**src/rtl/seq_hw_sched.sv**
```systemverilog
// seq_hw_sched: round-robin scheduler that shares one seq_hw weighted-sum
// datapath (O = 23*I1 + 18*I2 + 13*I3) among NREQ requesters. The winner's
// operands are registered onto the datapath and held for LAT cycles. dp_o is
// then sampled into res and returned with a one-cycle done pulse.
//
// Handshake: a requester raises req[k] with stable operands and holds them
// until ack[k] pulses (operands captured). done[k] pulses exactly LAT cycles
// after ack[k], with res valid in that cycle. res then holds until the next done.
module seq_hw_sched #(
  parameter int NREQ = 3,
  parameter int DW   = 8,
  parameter int OW   = 16,
  parameter int LAT  = 4
) (
  input  logic              clk,
  input  logic              reset,
  input  logic [NREQ-1:0]   req,
  input  logic [NREQ*DW-1:0] req_i1,
  input  logic [NREQ*DW-1:0] req_i2,
  input  logic [NREQ*DW-1:0] req_i3,
  output logic [NREQ-1:0]   ack,
  output logic [NREQ-1:0]   done,
  output logic [OW-1:0]     res,
  output logic              busy,
  output logic [DW-1:0]     dp_i1,
  output logic [DW-1:0]     dp_i2,
  output logic [DW-1:0]     dp_i3,
  input  logic [OW-1:0]     dp_o
);

  localparam int PW = (NREQ > 1) ? $clog2(NREQ) : 1;
  localparam int CW = (LAT > 1) ? $clog2(LAT) : 1;

  typedef enum logic {S_IDLE = 1'b0, S_RUN = 1'b1} state_t;

  state_t          state_q, state_d;
  logic [CW-1:0]   cnt_q, cnt_d;
  logic [PW-1:0]   ptr_q, ptr_d;
  logic [PW-1:0]   owner_q, owner_d;
  logic [NREQ-1:0] ack_q, ack_d;
  logic [NREQ-1:0] done_q, done_d;
  logic [OW-1:0]   res_q, res_d;
  logic [DW-1:0]   dp_i1_q, dp_i1_d;
  logic [DW-1:0]   dp_i2_q, dp_i2_d;
  logic [DW-1:0]   dp_i3_q, dp_i3_d;

  logic            found;
  logic [PW-1:0]   win;
  logic            last_cycle;

  // Winner search: first asserted request scanning ptr, ptr+1, ... modulo NREQ
  always_comb begin
    int idx;
    found = 1'b0;
    win   = '0;
    idx   = 0;
    for (int i = 0; i < NREQ; i++) begin
      idx = int'(ptr_q) + i;
      if (idx >= NREQ) idx = idx - NREQ;
      if (!found && req[PW'(idx)]) begin
        found = 1'b1;
        win   = PW'(idx);
      end
    end
  end

  assign last_cycle = (cnt_q == CW'(LAT - 1));

  // State register: every piece of sequential state, synchronous active-low reset
  always_ff @(posedge clk) begin
    if (!reset) begin
      state_q <= S_IDLE;
      cnt_q   <= '0;
      ptr_q   <= '0;
      owner_q <= '0;
      ack_q   <= '0;
      done_q  <= '0;
      res_q   <= '0;
      dp_i1_q <= '0;
      dp_i2_q <= '0;
      dp_i3_q <= '0;
    end else begin
      state_q <= state_d;
      cnt_q   <= cnt_d;
      ptr_q   <= ptr_d;
      owner_q <= owner_d;
      ack_q   <= ack_d;
      done_q  <= done_d;
      res_q   <= res_d;
      dp_i1_q <= dp_i1_d;
      dp_i2_q <= dp_i2_d;
      dp_i3_q <= dp_i3_d;
    end
  end

  // Next-state logic: grant leaves IDLE, the last held cycle returns to IDLE
  always_comb begin
    state_d = state_q;
    case (state_q)
      S_IDLE:  if (found) state_d = S_RUN;
      S_RUN:   if (last_cycle) state_d = S_IDLE;
      default: state_d = S_IDLE;
    endcase
  end

  // Output/datapath register next values: capture on grant, sample dp_o at the end
  always_comb begin
    cnt_d   = cnt_q;
    ptr_d   = ptr_q;
    owner_d = owner_q;
    ack_d   = '0;
    done_d  = '0;
    res_d   = res_q;
    dp_i1_d = dp_i1_q;
    dp_i2_d = dp_i2_q;
    dp_i3_d = dp_i3_q;
    case (state_q)
      S_IDLE: begin
        if (found) begin
          dp_i1_d    = req_i1[win*DW +: DW];
          dp_i2_d    = req_i2[win*DW +: DW];
          dp_i3_d    = req_i3[win*DW +: DW];
          owner_d    = win;
          ack_d[win] = 1'b1;
          cnt_d      = '0;
          ptr_d      = (win == PW'(NREQ - 1)) ? '0 : win + 1'b1;
        end
      end
      S_RUN: begin
        cnt_d = cnt_q + 1'b1;
        if (last_cycle) begin
          res_d          = dp_o;
          done_d[owner_q] = 1'b1;
        end
      end
      default: ;
    endcase
  end

  assign ack   = ack_q;
  assign done  = done_q;
  assign res   = res_q;
  assign busy  = (state_q == S_RUN);
  assign dp_i1 = dp_i1_q;
  assign dp_i2 = dp_i2_q;
  assign dp_i3 = dp_i3_q;

endmodule

```
**config.mk**
```make
export PLATFORM = ihp-sg13g2
export DESIGN_NAME = seq_hw_sched
export DESIGN_NICKNAME = d
export VERILOG_FILES = /design/src/rtl/seq_hw_sched.sv
export SDC_FILE = /design/constraint.sdc
export NUM_CORES = 1
export LEC_CHECK = 0
export ABC_AREA = 1
export ABC_CLOCK_PERIOD_IN_PS = 1370
export BUFFER_PORTS_ARGS = -buffer_cell sg13g2_buf_2
export CAP_MARGIN = 5
export CORE_MARGIN = 22
export CORE_UTILIZATION = 40
export CTS_CLUSTER_SIZE = 5
export DETAILED_ROUTE_END_ITERATION = 6
export PLACE_DENSITY = 0.68
export SYNTH_ARGS = -nofsm -noshare
export SYNTH_HDL_FRONTEND = slang
export SYNTH_SLANG_ARGS = --single-unit
```
**constraint.sdc**
```tcl
create_clock -name clk -period 1.37 [get_ports clk]
set_input_delay 0 -clock clk [delete_from_list [all_inputs] [get_ports clk]]
set_output_delay 0 -clock clk [all_outputs]
set_load 0.05 [all_outputs]
```
======== Yosys cells after proc, flatten, opt, wreduce, memory -nomap -nowiden ========
Index checks and enable logic that the tools add are counted.
W data, S select, Z words.
operators by class
  equal/unequal tests ..................... 3
  bitwise gates (word level) .............. 3
  shifts and indexed selects .............. 3
  add/subtract/negate cells ............... 7
  reductions and logical operators ........ 10
  $lt $le $gt $ge ......................... 10
  multiplexer cells ....................... 28
operator list
  kind                   number
  $shiftx A24 B6 Y8      3
  $mux W2                8
  $mux W1                13
  $lt A2 B4 Y1 const B   3
  $bmux W1 S2            3
  $ge A3 B2 Y1 const B   2
  $lt A2 B3 Y1 const B   2
  $sub A2 B2 Y2 const B  3
  $add A2 B1 Y2 const B  2
  $demux W1 S2           2
  $eq A2 B2 Y1 const B   2
  $ge A2 B1 Y1 const B   2
  $logic_and A1 B1 Y1    4
  $pmux W2 S2            1
  $reduce_and A2 Y1      2
  $add A2 B1 Y3 const B  1
  $add A2 B2 Y3 const B  1
  $not A1 Y1             3
  $reduce_and A3 Y1      1
  $reduce_or A3 Y1       1
  $ge A2 B2 Y1 const B   1
  $logic_not A1 Y1       2
  $ne A2 B2 Y1 const B   1
  $pmux W1 S2            1
word-level totals
  flip-flop bits (word level) ............. 53
  output and inout bits ................... 47
  input bits .............................. 93
  word-level logic and storage cells ...... 74

======== Depth between registers and ports, before layout ========
Gate-level depths: netlist of run 1.
  depth after elaboration ................. 16
  mapped depth ............................ 13
  gate-level depth less buffers ........... 12

======== Worst setup path before layout of run 1 ========
No wires, ideal clock.
  path kind ............................... reg-to-reg
  start point ............................. register owner_q[0] (netlist name)
  end point ............................... register dp_i1_q[0] (netlist: dp_i1[0])
  path slack .............................. 0.134 ns
  clock period less this slack ............ 1.236 ns
  data arrival time ....................... 1.112 ns
  stages on the path, launching flop included .. 11
  required time ........................... 1.246 ns
  path buffers ............................ 2
  library setup time ...................... 0.124 ns
  path through ............................ dfrbpq_1 > xor2_1 > nor2_1 > nand2b_2 > nand3_1 > buf_4 > nand2_2 > buf_8 > nand2_2 > nand3_1 > a21oi_1
RTL lines
  what                  line  source
  end signal, assigned  90    dp_i1_q <= dp_i1_d;
  end, declared         43    logic [DW-1:0] dp_i1_q, dp_i1_d;

==> impl_metrics.ini, run 1 <==
[synthesis]
synth.most_common_cell = inv_1
synth_area_leaders = dfrbpq_1 48%, nand3_1 8.9%, a21oi_1 8.2%
synth_xor_area_share_pct = 0.5451
synth_cell_types = 22
synthCells = 389
yosys.area.top_type = dfrbpq_1
synth-warning-count = 1
synth_compound_area_share_pct = 15.67
yosys-mux-area-fraction_pct = 0
synth_flop_cell = dfrbpq_1
synth-simple-area-share_pct = 22.93
synth_area_sq_um = 5325
ys_ff_latch = 52
yosysSeqAreaShare_pct = 47.84
synth_common_cells = 79 x inv_1, 52 x dfrbpq_1, 52 x nand3_1, 48 x a21oi_1, 44 x o21ai_1
synth_comb_area_leader = simple AND/OR/NAND/NOR gates
synth.top_cell.area_share_pct = 47.84
avgSynthCellArea_sq_um = 13.69

[critical_path]
critical_path.slowest_cell = dfrbpq_2
cp_data_required_time_ns = 1.48
end_kind = flip-flop
crit_arrival_ns = 1.48
crit_chain = xor2_1, nor2_1, nand2b_2, nand3_1, buf_4, nand2_2, buf_8, nand2_1, nand3_1, a21oi_1
worstPathMaxFanout = 8
critPathMaxStageDelay_ns = 0.25
crit_type = flip-flop to flip-flop
cp_common_cell = nand3_1
cp-start-kind = flip-flop

[place]
placed_cells = 598
gp_congestion = 0.5692
port_buffers = 139
dp.final_hpwl_um = 11930
place_area_sq_um = 7210
pre_cts_slack_ns = -0.07184

[power]
seqPwrFrac_pct = 42.2
pwr-share-comb_pct = 48.9
power_density_nw_per_um2 = 804.8
p_leak_nw = 366.0
p_int_mw = 4.121
switching_power_mw = 2.458
power_frac_clock_pct = 8.8
ir_drop_mv = 6.529
p_sw_share_pct = 37.36

[drt]
drtAntennaViolNets = 0
drt-initial-drc-count = 157
route.detailed.drc = 0
wl_per_cell_um = 22.60
vias_per_cell = 4.948
routed-wl-metal4_um = 425
first_pass_iters = 4
wl_metal2_um = 7973
wl_metal3_um = 6473
dr_total_vias = 3256
wirelength_um = 14870
routed.top_layer = Metal4

[floorplan]
tap_cells = 0
start_util_pct = 40.76
die_w_um = 159.4
pin_count = 140
die_area_sq_um = 25400
die_h_um = 159.4
core_sq_um = 13060
rows = 30

[sta]
fin_crit_sh_pct = 100.2
whs_ns = 0.01654
maxSlewViolCount = 0
fin_crit_ns = 1.373
relSlewSlack_pct = 90.11
drv_fanout = 0
setup_ws_ns = -0.002831
setup_viol = 1
clock.fmax_ghz = 0.7284
worst_slew_pin_slew_ns = 0.2479
clock_skew_ns = 0.006207
finalHoldViolCount = 0
rsz0062_at_grt = yes

[flow_run]
cap_violations = 0

[clock_network]
cts.path.max_buffers = 2
clock_latency_ns = 0.24
htree_num_levels = 3
cts.sinks = 52
cts_buffers = 9
cts.clk_slew.worst_paths_ns = 0.05
cts_tree = done
root_buffer = buf_4

[grt]
antenna_found_initial = 0
first_global_vias = 3489
grt_pass1_wl_um = 23220
grt_start_max_net_pins = 9
grt-ovfl-total = 0
grtUsageTotal_pct = 8.029

[status]
outcome = finished, violations left
failed_checks = setup timing

[finish]
drive_gt1_share_pct = 32.22
fin_area_sq_um = 8176
areaGrowthSynthToFinish_pct = 53.53
fin_nets = 749
diodes = 0
finalNonFillerCells = 658
final_core_util_pct = 62.58

[hold_path]
min_path_type = primary input to flip-flop
==> worst paths after layout <==
kind | from | end | slack, ns | cells after the start
worst max-delay path | owner_q[0] | dp_i2[5] | -0.003 | 10
worst min-delay path | req_i3[11] | dp_i3[3] | 0.02 | 5
worst min register to register | owner_q[1] | done[1] | 0.28 | 1
worst max register to register | owner_q[0] | dp_i2[5] | -0.003 | 10
==> routing by layer <==
metal | up-vias | global-route usage (%)
Metal4 | 0 | 0.03570
Metal1 | 1758 | -
Metal3 | 76 | 12.70
Metal5 | - | 0
Metal2 | 1422 | 20.29
==> power by group through the flow <==
| stage | Sequential (mW) | Combinational (mW) | Clock [mW] |
|---|---|---|---|
| 3_3_place_gp | 2.80 | 2.96 | 0 |
| 2_1_floorplan | 3.38 | 1.33 | 0 |
| 3_5_place_dp | 2.81 | 3.01 | 0 |
| 5_1_grt | 2.81 | 3.50 | 0.660 |
| 6_report | 2.78 | 3.22 | 0.581 |
| 4_1_cts | 2.78 | 3.12 | 0.609 |
==> flip-flops by register name, summed over array words and instances, names as in the netlist, 2 cells and up <==
name     count
owner_q      2
ack          3
dp_i2        8
cnt_q        2
done         3
dp_i1        8
res         16
dp_i3        8
==> timing repair <==
action	CTS	global route
hold buffers	42	0
resized for setup	5	13
setup buffers	2	3
pin swaps	1	5
cloned	0	0
endpoints found under the setup margin	28	31
hold endpoints to repair	41	0
==> area by class of cell <==
class                           count  area (sq um)
Sequential cell                    52          2551
Clock inverter                      4         21.77
Inverter                           83         473.6
Multi-Input combinational cell    232          2114
Tie cell                           52         377.4
Clock buffer                        9         130.6
Fill cell                         699          4888
Timing Repair Buffer              226          2508
==> kinds of logic (layout without fill, tap and decap cells) <==
kind of cell / count (synthesis) / count (layout)
other cells: 1 / 52
simple gates: 138 / 138
compound gates: 92 / 92
buf+inv: 104 / 322
flops: 52 / 52
xor+xnor: 2 / 2
==> per-stage QoR <==
step	TNS (ns)	total power [mW]
2_1_floorplan	0	4.712
3_3_place_gp	0	5.752
3_5_place_dp	-0.9075	5.821
4_1_cts	0	6.508
5_1_grt	-1.572	6.971
6_report	-0.002831	6.580
==> critical path: cells and delay by family, from the launching register on <==
family	cells	cell delay, ns
AOI/OAI and AO/OA	1	0.08
xor gates and xnor gates	1	0.20
buffers and inverters	2	0.23
DFF	1	0.25
and+or+nand+nor	6	0.48
==> cells in the final DEF, fill, tap and decap left out <==
master	count
buf_2	145
inv_1	83
nand3_1	52
tiehi	52
dfrbpq_1	50
a21oi_1	47
o21ai_1	44
dlygate4sd3_1	42
nand2_1	29
nand2_2	28
buf_1	22
nor2_1	15
buf_4	15
buf_8	11
nor3_1	5
inv_4	4
nor2_2	4
nand2b_2	2
nand4_1	2
dfrbpq_2	2
nor2b_1	1
xnor2_1	1
xor2_1	1
a21oi_2	1
Power figures use the tool's default switching activity.
==> run 2, diff against run 1 <==
TNS_END_PERCENT = 30   (was unset)
==> run 2 against run 1 <==
Effect of this change: the flow now finishes without violations; clock-buffer cell count unchanged; routed wire length shrank 0.15%; clock power about the same; non-clock buffer count is the same; combinational power hardly changed; die area did not move; fmax up 0.27%; final cell count stayed put; largest power group unchanged.
==> impl_metrics.ini, run 2 (synthesized netlist as in run 1, its figures left out) <==
[critical_path]
worstPathMaxFanout = 8
end_kind = flip-flop
cp-start-kind = flip-flop
crit_chain = xor2_1, nor2_1, nand2b_2, nand3_1, buf_4, nand2_2, buf_8, nand2_1, nand3_1, a21oi_1
crit_type = flip-flop to flip-flop
critPathMaxStageDelay_ns = 0.25
crit_arrival_ns = 1.48
critical_path.slowest_cell = dfrbpq_2
cp_data_required_time_ns = 1.48
cp_common_cell = nand3_1

[sta]
drv_fanout = 0
setup_viol = 0
worst_slew_pin_slew_ns = 0.2463
setup_tns_ns = 0
fin_crit_ns = 1.369
finalHoldViolCount = 0
maxSlewViolCount = 0
rsz0062_at_grt = yes
fin_crit_sh_pct = 99.94
clock_skew_ns = 0.006114
relSlewSlack_pct = 90.18
clock.fmax_ghz = 0.7304

[grt]
use_metal2_pct = 20.29
grt_use_metal4_pct = 0.03570
antenna_found_initial = 0
first_global_vias = 3489
grtUsageTotal_pct = 8.029
busiest_layer = Metal2
grt_pass1_wl_um = 23220
grt-ovfl-total = 0
grt.metal3_usage_pct = 12.70
grt_start_max_net_pins = 9

[clock_network]
htree_num_levels = 3
clock_latency_ns = 0.24
cts_tree = done
cts.sinks = 52
root_buffer = buf_4
cts_buffers = 9
cts.clk_slew.worst_paths_ns = 0.05
cts.path.max_buffers = 2

[finish]
drive_gt1_share_pct = 31.91
areaGrowthSynthToFinish_pct = 53.39
diodes = 0
num-fill-cells = 699
finalNonFillerCells = 658
final_common_cell = buf_2
largest_reg_flops = 16
fin_nets = 749
layout_common_cells = 145 x buf_2, 83 x inv_1, 52 x nand3_1, 52 x tiehi, 50 x dfrbpq_1

[drt]
vias_per_cell = 4.953
first_pass_iters = 4
wl_per_cell_um = 22.57
dr_total_vias = 3259
drtAntennaViolNets = 0
drt-initial-drc-count = 158
wirelength_um = 14850
route.detailed.drc = 0

[power]
p_leak_nw = 366.6
power_density_nw_per_um2 = 805.3
ir_drop_mv = 6.536
finalPower_mw = 6.578

[flow_run]
cap_violations = 0

[floorplan]
pin_count = 140
start_util_pct = 40.76
die_h_um = 159.4
core_sq_um = 13060
die_area_sq_um = 25400
die_w_um = 159.4
tap_cells = 0
rows = 30

[place]
placed_cells = 598
gp_congestion = 0.5692
port_buffers = 139
dp.final_hpwl_um = 11930

[status]
outcome = completed

[hold_path]
min_path_type = primary input to flip-flop
==> run 2: critical path: cells and delay by family, from the launching register on <==
family | cells | cell delay (ns)
compound gates | 1 | 0.08
xor+xnor | 1 | 0.20
buf+inv | 2 | 0.23
flops | 1 | 0.25
simple gates | 6 | 0.48
==> run 2: metal layers <==
layer / routed length (um) / up-vias
Metal5: 0 / -
Metal4: 302 / 0
Metal3: 6526 / 55
Metal2: 8021 / 1445
Metal1: - / 1759
==> run 2: final cells by class <==
class,count,area [sq um],share of cell area (%)
sequential,52,2551,31.23
timing repair buffer,226,2508,30.70
multi-input combinational,232,2107,25.79
inverter,83,473.6,5.797
tie,52,377.4,4.620
clock buffer,9,130.6,1.599
clock inverter,4,21.77,0.2665
==> run 2: timing repair <==
action / 4_1_cts / 5_1_grt
pin swaps: 1 / 5
hold endpoints to repair: 41 / 0
hold buffers: 42 / 0
setup endpoints to repair: 28 / 31
gates resized for setup: 5 / 11
setup buffers: 2 / 3
gates cloned: 0 / 0
==> run 2: final timing paths <==
check,slack (ns),cells after the start,startpoint,end
worst min register to register,0.28,1,owner_q[1],done[1]
worst max register to register,0.0008,10,owner_q[0],dp_i2[5]
worst max-delay path,0.0008,10,owner_q[0],dp_i2[5]
worst min-delay path,0.02,5,req_i3[11],dp_i3[3]
==> run 2: where the power goes <==
part	internal (mW)	switching (mW)
Clock	0.251	0.330
Combinational	1.25	1.96
Sequential	2.61	0.166
Total	4.12	2.46
==> run 2: stage by stage <==
| stage | util [%] | hold slack (ns) | setup WS, ns | area (sq um) |
|---|---|---|---|---|
| 2_1_floorplan | - | 0.1107 | 0.1340 | 5695 |
| 3_3_place_gp | 55.19 | 0.1814 | 0.004322 | 7210 |
| 3_5_place_dp | 55.19 | 0.1854 | -0.07184 | 7210 |
| 4_1_cts | 61.82 | 0.002208 | 0.01163 | 8076 |
| 5_1_grt | 62.53 | 0.008754 | -0.09322 | 8168 |
| 6_report | 62.53 | 0.01702 | 0.0008228 | 8168 |
==> run 3, diff against run 2 <==
ABC_AREA = 0   (was 1)
CORE_MARGIN = unset   (was 22)
PLACE_DENSITY = 0.66   (was 0.68)
==> run 3 against run 2 <==
Effect of this change: area after synthesis up 16%; clock skew up 0.0037 ns; die area down 0.19%; fmax up 11%; register-to-register slack better by 0.14 ns; core utilization down 7.8 points; clock-buffer cell count unchanged; final cell count down 2.4%; largest power group is now sequential cells; highest routed layer unchanged.
==> impl_metrics.ini, run 3 <==
[place]
gp_congestion = 0.5307
port_buffers = 139
pre_cts_slack_ns = 0.1904
dp.final_hpwl_um = 12890
place_area_sq_um = 7789

[synthesis]
avgSynthCellArea_sq_um = 15.02
ys_ff_latch = 52
synth_common_cells = 52 x dfrbpq_1, 51 x a21o_1, 48 x o21ai_1, 27 x nor2b_1
synthCells = 411
synth_cell_types = 30
synth_area_leaders = dfrbpq_1 41%, a21o_1 10%, o21ai_1 7.1%
synth.top_cell.area_share_pct = 41.27
synth_flop_cell = dfrbpq_1
yosysSeqAreaShare_pct = 41.27
synth.most_common_cell = dfrbpq_1
synth_area_sq_um = 6173
yosys.area.top_type = dfrbpq_1
synth-warning-count = 1

[floorplan]
die_area_sq_um = 25350
rows = 32
pin_count = 140
start_util_pct = 41.21
die_w_um = 159.2
core_sq_um = 14980
die_h_um = 159.2
tap_cells = 0

[clock_network]
htree_num_levels = 3
cts_resized = 0
cts.path.max_buffers = 2
cts_setup_buffers = 0
root_buffer = buf_4
cts_tree = done
cts_buffers = 9
cts.clk_slew.worst_paths_ns = 0.06
cts.sinks = 52
clock_latency_ns = 0.24

[critical_path]
crit_arrival_ns = 1.35
cp-start-kind = flip-flop
critPathMaxStageDelay_ns = 0.22
end_kind = flip-flop
critical_path.slowest_cell = dfrbpq_1
critPathBufInv = 2
cp_data_required_time_ns = 1.49
worstPathMaxFanout = 8
critPathTopFamily = simple AND/OR/NAND/NOR gates
crit_type = flip-flop to flip-flop
crit_chain = nor2b_2, a221oi_1, buf_2, buf_1, nand4_1, nand3_1

[sta]
relSlewSlack_pct = 89.55
clock_skew_ns = 0.009782
worst_slew_pin_slew_ns = 0.2621
drv_fanout = 0
maxSlewViolCount = 0
setup_ws_ns = 0.1362
clock.fmax_ghz = 0.8105
finalHoldViolCount = 0
setup_viol = 0
fin_crit_sh_pct = 90.06
rsz0062_at_grt = no
fin_crit_ns = 1.234
setup_tns_ns = 0

[drt]
wl_metal2_um = 8670
routed-wl-metal4_um = 406
wl_metal3_um = 6956
wirelength_um = 16030
route.detailed.drc = 0
dr_total_vias = 3535
drt-initial-drc-count = 182
first_pass_iters = 4
wl_per_cell_um = 24.97
vias_per_cell = 5.506
drtAntennaViolNets = 0

[flow_run]
cap_violations = 0

[power]
p_leak_nw = 461.0
p_sw_share_pct = 22.29
switching_power_mw = 0.7645
seqPwrFrac_pct = 63.3
p_int_mw = 2.665
power_frac_clock_pct = 17.9
pwr-share-comb_pct = 18.8
ir_drop_mv = 9.820
power_density_nw_per_um2 = 418.2

[grt]
grt_start_max_net_pins = 9
grtUsageTotal_pct = 8.403
grt_pass1_wl_um = 24420
antenna_found_initial = 0
first_global_vias = 3615
grt-ovfl-total = 0

[finish]
fin_nets = 733
areaGrowthSynthToFinish_pct = 32.89
final_common_cell = buf_2
fin_area_sq_um = 8203
num-fill-cells = 905
diodes = 0
drive_gt1_share_pct = 26.95
seqCellArea_sq_um = 2547
layout_common_cells = 143 x buf_2, 52 x dfrbpq_1, 52 x tiehi
largest_reg_flops = 16
multiInputGateArea_sq_um = 3054

[hold_path]
min_path_type = primary input to flip-flop

[status]
outcome = completed
-- run 3: cell count changes in the layout (fill, tap and decap cells not counted), sizes merged, moves of 24 or more --
cell | previous run | this run
inv | 87 | 26
a21o | 0 | 51
a21oi | 48 | 5
nand2 | 57 | 27
nor2b | 1 | 29
dlygate4sd3 | 42 | 16
nand3 | 52 | 26
and3 | 0 | 25
nand2b | 2 | 26
-- run 3: repair_timing --
action,in CTS,in global routing
endpoints found under the hold margin,16,0
endpoints found under the setup margin,0,0
hold buffers,16,0
-- run 3: cells by family after synthesis --
group,synth area share (%)
flip-flops,41.27
AND/OR/NAND/NOR,27.72
other,0.1176
buffers and inverters,9.143
AO/OA/AOI/OAI,21.51
XOR/XNOR,0.2352
-- run 3: per-stage QoR --
stage                     power, mW  hold slack (ns)  std cells  utilization, %
final                         3.430         0.008418        642           54.76
after global routing          3.574         0.001191        642           54.76
after global placement        2.808           0.1770        613           52.00
after CTS                     3.456         0.001854        642           54.76
after floorplan               2.604           0.1108        462               -
after detailed placement      2.819           0.1797        613           52.00
-- run 3: per-layer routing --
metal | track usage, % | share of wire [%]
Metal2 | 21.71 | 54
Metal3 | 12.95 | 43
Metal4 | 0 | 2.5
Metal5 | 0 | 0
-- run 3: worst paths after layout --
| check | slack (ns) | cells after the start | start | to |
|---|---|---|---|---|
| worst max-delay path | 0.14 | 6 | ptr_q[0] | dp_i3[7] |
| worst min-delay path | 0.008 | 3 | reset | cnt_q[0] |
| worst max register to register | 0.14 | 6 | ptr_q[0] | dp_i3[7] |
| worst min register to register | 0.28 | 1 | owner_q[1] | done[0] |
-- run 3: power by group through the flow --
| stage | Combinational, mW | Clock, mW | Sequential [mW] |
|---|---|---|---|
| after floorplan | 0.289 | 0 | 2.31 |
| after global placement | 0.608 | 0 | 2.20 |
| after detailed placement | 0.616 | 0 | 2.20 |
| after CTS | 0.646 | 0.639 | 2.17 |
| after global routing | 0.702 | 0.699 | 2.17 |
| final | 0.645 | 0.613 | 2.17 |
-- run 3: area by class of cell --
| type | count | share of cell area, % |
|---|---|---|
| clock inverters | 4 | 0.2654 |
| clock buffers | 9 | 1.593 |
| repair buffers | 207 | 23.73 |
| tie cells | 52 | 4.601 |
| flip-flops and latches | 52 | 31.06 |
| inverters | 22 | 1.526 |
| multi-input cells | 296 | 37.23 |
-- run 3: worst min-delay path, delay by kind of cell --
kind	cells	cell delay, ns
AND/OR/NAND/NOR	1	0.05
buffers and inverters	2	0.16
